$ cat config.mk
export PLATFORM = ihp-sg13g2
export DESIGN_NAME = axi_mmio_txn_mon
export DESIGN_NICKNAME = d
export VERILOG_FILES = /design/src/rtl/axi_mmio_txn_mon.sv
export SDC_FILE = /design/constraint.sdc
export NUM_CORES = 1
export LEC_CHECK = 0
export BUFFER_PORTS_ARGS = -buffer_cell sg13g2_buf_4
export CORE_UTILIZATION = 40
export DETAILED_ROUTE_END_ITERATION = 8
export GPL_ROUTABILITY_DRIVEN = 0
export GPL_TIMING_DRIVEN = 1
export PLACE_DENSITY_LB_ADDON = 0.08
export RECOVER_POWER = 50
export SYNTH_ARGS = -nofsm -noshare
export SYNTH_HDL_FRONTEND = slang
export SYNTH_SLANG_ARGS = --single-unit
$ cat constraint.sdc
create_clock -name clk -period 3.22 [get_ports clk]
set_input_delay 0.966 -clock clk [delete_from_list [all_inputs] [get_ports clk]]
set_output_delay 0.966 -clock clk [all_outputs]
set_load 0.005 [all_outputs]
$ cat src/rtl/axi_mmio_txn_mon.sv
// Passive monitor for NUM_PORTS snooped AXI MMIO ports: completion/error counters, outstanding depth,
// sticky violation flags and first-error capture. Timeout detection (code 6) exists only with AXI_MMIO_MON_TIMEOUT_EN.
module axi_mmio_txn_mon #(
  parameter int NUM_PORTS   = 2,
  parameter int ADDR_W      = 18,
  parameter int CNT_W       = 32,
  parameter int MAX_OUTST   = 16,
  parameter int TIMEOUT_CYC = 4096,
  localparam int OST_W      = $clog2(MAX_OUTST + 1)
) (
  input  logic                        clk,
  input  logic                        rst_n,
  input  logic                        clear,
  input  logic [NUM_PORTS-1:0]        awvalid, awready, arvalid, arready,
  input  logic [NUM_PORTS-1:0]        bvalid, bready, rvalid, rready, rlast,
  input  logic [NUM_PORTS*ADDR_W-1:0] awaddr, araddr,
  input  logic [NUM_PORTS*2-1:0]      bresp, rresp,
  output logic [NUM_PORTS*CNT_W-1:0]  wr_cnt, rd_cnt, err_resp_cnt,
  output logic [NUM_PORTS*OST_W-1:0]  wr_outst, rd_outst,
  output logic [NUM_PORTS*8-1:0]      err_sticky,
  output logic [NUM_PORTS-1:0]        err_pulse,
  output logic                        first_err_valid,
  output logic [2:0]                  first_err_port,
  output logic [2:0]                  first_err_code,
  output logic [ADDR_W-1:0]           first_err_addr
);

  localparam logic [OST_W-1:0] OST_MAX = OST_W'(MAX_OUTST);

  // Handshake: a transfer happens in a cycle where valid and ready are both 1; valid
  // raised without ready is a stall and must hold valid and address until accepted.
  logic [NUM_PORTS*8-1:0]      codes_all;
  logic [NUM_PORTS*ADDR_W-1:0] aw_hist_addr, ar_hist_addr;

  for (genvar p = 0; p < NUM_PORTS; p++) begin : g_port
    logic              aw_hs, ar_hs, b_hs, r_hs, rl_hs;
    logic [ADDR_W-1:0] awaddr_p, araddr_p, aw_addr_q, ar_addr_q;
    logic              aw_stall_q, ar_stall_q;
    logic [OST_W-1:0]  wr_q, rd_q, wr_d, rd_d;
    logic [CNT_W-1:0]  wr_cnt_q, rd_cnt_q, err_cnt_q;
    logic [7:0]        codes, sticky_q;
    logic              pulse_q, tmo_hit;

    assign aw_hs    = awvalid[p] & awready[p];
    assign ar_hs    = arvalid[p] & arready[p];
    assign b_hs     = bvalid[p] & bready[p];
    assign r_hs     = rvalid[p] & rready[p];
    assign rl_hs    = r_hs & rlast[p];
    assign awaddr_p = awaddr[p*ADDR_W +: ADDR_W];
    assign araddr_p = araddr[p*ADDR_W +: ADDR_W];

    always_comb begin
      codes    = '0;
      codes[1] = aw_stall_q & (~awvalid[p] | (awaddr_p != aw_addr_q));
      codes[2] = ar_stall_q & (~arvalid[p] | (araddr_p != ar_addr_q));
      codes[3] = b_hs & ~aw_hs & (wr_q == '0);
      codes[4] = rl_hs & ~ar_hs & (rd_q == '0);
      codes[5] = (aw_hs & ~b_hs & (wr_q == OST_MAX)) | (ar_hs & ~rl_hs & (rd_q == OST_MAX));
      codes[6] = tmo_hit;
      wr_d = wr_q;
      if (aw_hs && !b_hs && wr_q != OST_MAX)  wr_d = wr_q + OST_W'(1);
      else if (b_hs && !aw_hs && wr_q != '0) wr_d = wr_q - OST_W'(1);
      rd_d = rd_q;
      if (ar_hs && !rl_hs && rd_q != OST_MAX)  rd_d = rd_q + OST_W'(1);
      else if (rl_hs && !ar_hs && rd_q != '0) rd_d = rd_q - OST_W'(1);
    end

    always_ff @(posedge clk or negedge rst_n) begin
      if (!rst_n) begin
        aw_stall_q <= 1'b0;
        ar_stall_q <= 1'b0;
        aw_addr_q  <= '0;
        ar_addr_q  <= '0;
        wr_q       <= '0;
        rd_q       <= '0;
        wr_cnt_q   <= '0;
        rd_cnt_q   <= '0;
        err_cnt_q  <= '0;
        sticky_q   <= '0;
        pulse_q    <= 1'b0;
      end else if (clear) begin
        aw_stall_q <= 1'b0;
        ar_stall_q <= 1'b0;
        aw_addr_q  <= '0;
        ar_addr_q  <= '0;
        wr_q       <= '0;
        rd_q       <= '0;
        wr_cnt_q   <= '0;
        rd_cnt_q   <= '0;
        err_cnt_q  <= '0;
        sticky_q   <= '0;
        pulse_q    <= 1'b0;
      end else begin
        aw_stall_q <= awvalid[p] & ~awready[p];
        ar_stall_q <= arvalid[p] & ~arready[p];
        aw_addr_q  <= awaddr_p;
        ar_addr_q  <= araddr_p;
        wr_q       <= wr_d;
        rd_q       <= rd_d;
        wr_cnt_q   <= wr_cnt_q + CNT_W'(b_hs);
        rd_cnt_q   <= rd_cnt_q + CNT_W'(rl_hs);
        err_cnt_q  <= err_cnt_q + CNT_W'(b_hs & (bresp[2*p +: 2] != 2'b00))
                                + CNT_W'(r_hs & (rresp[2*p +: 2] != 2'b00));
        sticky_q   <= sticky_q | codes;
        pulse_q    <= |codes;
      end
    end

`ifdef AXI_MMIO_MON_TIMEOUT_EN
    localparam int TMR_W = $clog2(TIMEOUT_CYC + 1);
    localparam logic [TMR_W-1:0] TMR_MAX = TMR_W'(TIMEOUT_CYC);
    logic [TMR_W-1:0] tmr_q;
    logic             tmr_clr;

    // The timer saturates at TMR_MAX, so the hit condition can only recur after a clear.
    assign tmr_clr = b_hs | rl_hs | ((wr_q == '0) && (rd_q == '0));
    assign tmo_hit = ~tmr_clr & (tmr_q == TMR_MAX - TMR_W'(1));

    always_ff @(posedge clk or negedge rst_n) begin
      if (!rst_n)                  tmr_q <= '0;
      else if (clear || tmr_clr)   tmr_q <= '0;
      else if (tmr_q != TMR_MAX)   tmr_q <= tmr_q + TMR_W'(1);
    end
`else
    assign tmo_hit = 1'b0;
`endif

    assign wr_cnt[p*CNT_W +: CNT_W]         = wr_cnt_q;
    assign rd_cnt[p*CNT_W +: CNT_W]         = rd_cnt_q;
    assign err_resp_cnt[p*CNT_W +: CNT_W]   = err_cnt_q;
    assign wr_outst[p*OST_W +: OST_W]       = wr_q;
    assign rd_outst[p*OST_W +: OST_W]       = rd_q;
    assign err_sticky[p*8 +: 8]             = sticky_q;
    assign err_pulse[p]                     = pulse_q;
    assign codes_all[p*8 +: 8]              = codes;
    assign aw_hist_addr[p*ADDR_W +: ADDR_W] = aw_addr_q;
    assign ar_hist_addr[p*ADDR_W +: ADDR_W] = ar_addr_q;
  end

`ifndef AXI_MMIO_MON_TIMEOUT_EN
  logic [31:0] unused_timeout_cyc;
  assign unused_timeout_cyc = 32'(TIMEOUT_CYC);
`endif

  // Scan from the highest port/code down so the lowest port, then lowest code, wins.
  logic              sel_valid;
  logic [2:0]        sel_port, sel_code;
  logic [ADDR_W-1:0] sel_addr;

  always_comb begin
    sel_valid = 1'b0;
    sel_port  = '0;
    sel_code  = '0;
    sel_addr  = '0;
    for (int p = NUM_PORTS - 1; p >= 0; p--) begin
      for (int k = 7; k >= 0; k--) begin
        if (codes_all[p*8 + k]) begin
          sel_valid = 1'b1;
          sel_port  = 3'(p);
          sel_code  = 3'(k);
          sel_addr  = (k == 1) ? aw_hist_addr[p*ADDR_W +: ADDR_W] :
                      (k == 2) ? ar_hist_addr[p*ADDR_W +: ADDR_W] : '0;
        end
      end
    end
  end

  always_ff @(posedge clk or negedge rst_n) begin
    if (!rst_n) begin
      first_err_valid <= 1'b0;
      first_err_port  <= '0;
      first_err_code  <= '0;
      first_err_addr  <= '0;
    end else if (clear) begin
      first_err_valid <= 1'b0;
      first_err_port  <= '0;
      first_err_code  <= '0;
      first_err_addr  <= '0;
    end else if (!first_err_valid && sel_valid) begin
      first_err_valid <= 1'b1;
      first_err_port  <= sel_port;
      first_err_code  <= sel_code;
      first_err_addr  <= sel_addr;
    end
  end

endmodule
==> summary.md <==
| Metric | Value |
|---|---|
| Post-CTS setup repair buffer count | `0` |
| Fmax | `376 MHz` |
| Initial Utilization | `0.405` |
| Crit path buf inv count | `2` |
| Port buffer count | `347` |
| Final setup skew | `0.00985 ns` |
| R2r endpoint | `first_err_addr[13]` |
| Setup-failing EPs final | `0` |
| Max-slew violations | `0` |
| CP Depth | `10` |
| Critical-path cell list | `dlygate4sd2_1 > and3_1 > and4_1 > nand4_1 > nor4_2 > and2_1 > buf_1 > nand4_1 > xor2_1 > nor2_1` |
| Tot GR Track Use | `0.0928` |
| H-tree depth | `3` |
| DRC Markers | `0` |
| Total die area | `93500 um^2` |
| DPL Wire Length | `54500 um` |
| Slowest-stage cell, CP | `nand4_1` |
| Fillers | `4081` |
| Most used DFF post-synth | `dfrbpq_1` |
| Hold crit path type | `flip-flop to flip-flop` |
| Setup crit end | `g_port[0].rd_cnt_q[17]` |
| Critical path arrival | `2.87 ns` |
| Initial antenna violation count | `0` |
| R2r startpoint | `g_port[0].rd_q[2]` |
| Critical Path RT | `3.43 ns` |
| Cts bufs inserted | `50` |
| Fin. Hold Viols | `0` |
| Pwr dens | `272 nW/um^2` |
| Tap cell count | `0` |
| CTS Buffer Depth | `3` |
| Status | `finished clean` |
| Nets | `2217` |
| Final Worst Setup Slack | `0.560 ns` |
| Worst path max stage delay | `0.31 ns` |
| Core region area | `72500 um^2` |
| Clk slew on worst S/H paths | `0.02 ns` |
| Routed Antenna Nets | `0` |
| Via-to-Cell Ratio | `5.98` |
| Total chip power | `0.0100 W` |
| Vias post-DR | `12700` |
| Most frequent cells in the layout | `323 x dfrbpq_1, 255 x buf_4, 243 x nor2_1, 154 x buf_1, 148 x xnor2_1` |
| First-pass DRT Iterations | `4` |
| Critical path type | `input port to flip-flop` |
| Sequential area share after synthesis | `0.539` |
| # hold bufs at CTS | `0` |
| Synth cell types | `34` |
| Number of primary I/O pins | `356` |
| Critical Path End Type | `flip-flop` |
| Syn Area/Cell | `17.5 um^2` |
| Crit path max fanout | `8` |
| Vias in the first global route | `13500` |
| Diode count | `0` |
| Slew @ Worst Pin | `0.451 ns` |
| Cell Area, Synth | `29300 um^2` |
| Max-slew headroom | `0.820` |
| Placement Rows | `71` |
| Drt wl/cell | `31.6 um` |
| CTS Root Cell | `buf_8` |
| Pin count of the biggest net entering global routing | `9` |
| Dpl ws | `0.310 ns` |
| Die Wd | `306 um` |
| Final wirelength | `67000 um` |
| Global route overflow | `0` |
| CP Launch Type | `input port` |
| Clock sink total | `323` |
| Max-fanout violation count | `0` |
| Post-CTS sizing | `0` |
| Worst vdd ir | `14.4 mV` |
| TritonCTS clock tree | `done` |
| CP top delay family | `simple AND/OR/NAND/NOR gates` |
| RSZ-0062 raised after global routing | `no` |
| Share of cells above drive strength 1 | `0.155` |
| R2R depth | `11` |
| Syn. warnings | `1` |
| Clock latency on the worst-skew pair | `0.33 ns` |
| Flop2flop setup slack | `1.10 ns` |
| Setup_tns | `0 ns` |
| Leak Pwr | `2460 nW` |
| MaxCap Viol Count | `0` |
| Commonest non-fill, non-tap cell in the layout | `dfrbpq_1` |
| Cells after Synth | `1677` |
| Area Growth Syn to Fin | `25.7%` |
| Die height | `306 um` |
| First-pass GRT wire length | `101000 um` |
| Crit path top cell by count | `nand4_1` |
| CP startpoint | `rlast[0]` |
| Period utilisation layout | `0.826` |
| FF+latch count, synth | `323` |
| Fin crit period | `2.66 ns` |
| Initial DRC count | `657` |
[final cells by class]
class / instances / area (um^2) / area share
Tie cell: 8 / 58.1 / 0.00157
Inverter: 55 / 299 / 0.00812
Timing Repair Buffer: 487 / 5930 / 0.161
Sequential cell: 323 / 15800 / 0.429
Clock buffer: 58 / 2430 / 0.0660
Multi-Input combinational cell: 1191 / 12300 / 0.334
[synthesized netlist by cell type, types with 2 or more instances]
cell	n	share of area
nor2b_1	79	0.024
mux2_1	4	0.0025
nor3_1	38	0.012
buf_1	86	0.021
xnor2_1	148	0.073
a21oi_2	2	0.00099
nand3b_1	4	0.0017
inv_1	55	0.010
dfrbpq_1	323	0.54
nor4_1	16	0.0059
buf_8	4	0.0032
and4_1	31	0.015
and3_1	15	0.0065
or3_1	2	0.00087
nor2_1	243	0.060
nand2b_1	5	0.0015
nand3_1	78	0.024
nor3_2	2	0.0011
and2_1	45	0.014
a21oi_1	50	0.015
xor2_1	129	0.064
a22oi_1	9	0.0033
nand4_1	53	0.020
a221oi_1	22	0.011
or2_1	9	0.0028
o21ai_1	43	0.013
buf_2	16	0.0049
nor4_2	8	0.0059
nand2_1	143	0.035
a21o_1	9	0.0039
and3_2	3	0.0013
[sequential cells by signal (all words and copies together), names as in the netlist]
signal	flops
g_port.wr_cnt_q	64
first_err_valid	1
g_port.err_cnt_q	64
g_port.rd_q	10
first_err_code	3
first_err_port	1
g_port.sticky_q	10
g_port.aw_stall_q	2
g_port.aw_addr_q	36
g_port.rd_cnt_q	64
g_port.pulse_q	2
g_port.ar_addr_q	36
first_err_addr	18
g_port.ar_stall_q	2
g_port.wr_q	10
[report_power, final]
| group | switching (W) | internal (W) |
|---|---|---|
| Sequential | 0.0000871 | 0.00559 |
| Clock | 0.00122 | 0.00240 |
| Combinational | 0.000401 | 0.000319 |
[kinds of logic after synthesis]
| group | Yosys count | share of synthesized area |
|---|---|---|
| compound gates | 135 | 0.0479 |
| xor+xnor | 277 | 0.137 |
| buf+inv | 162 | 0.0401 |
| flops | 323 | 0.539 |
| mux | 4 | 0.00247 |
| other cells | 1 | 0.000247 |
| simple gates | 775 | 0.233 |
[how the worst min path moves through the flow]
stage,start,end,slack (ns),depth (start not counted)
after floorplan,first_err_port[0],first_err_port[0],0.27,2
after global placement,first_err_addr[15],first_err_addr[15],0.28,2
after detailed placement,first_err_addr[15],first_err_addr[15],0.29,2
after CTS,first_err_addr[15],first_err_addr[15],0.29,2
after global routing,first_err_addr[16],first_err_addr[16],0.30,2
final,first_err_addr[11],first_err_addr[11],0.28,2
[stage by stage]
stage	cell area, um^2	hold WS [ns]	std cells	utilization
after global routing	36900	0.302	2122	0.509
after floorplan	29400	0.269	1684	-
after detailed placement	34600	0.286	2064	0.477
final	36900	0.283	2122	0.509
after CTS	37000	0.295	2122	0.511
after global placement	34600	0.283	2064	0.477
[metal layers]
| layer | GRT usage | share of wire | up-vias | routed length [um] |
|---|---|---|---|---|
| Metal4 | 0.000592 | 0.0095 | 0 | 639 |
| Metal3 | 0.152 | 0.46 | 113 | 30800 |
| Metal5 | 0 | 0 | - | 0 |
| Metal1 | - | - | 6691 | - |
| Metal2 | 0.225 | 0.53 | 5878 | 35500 |
[worst register-to-register path: stages, from the launching register on]
cell	delay [ns]
dfrbpq_1	0.24
nor4_2	0.27
nand4_1	0.41
nand4_1	0.13
o21ai_1	0.12
nand2_1	0.07
buf_1	0.14
buf_2	0.15
buf_1	0.16
a21oi_1	0.08
a221oi_1	0.15
o21ai_1	0.08
Power figures use the tool's default switching activity.
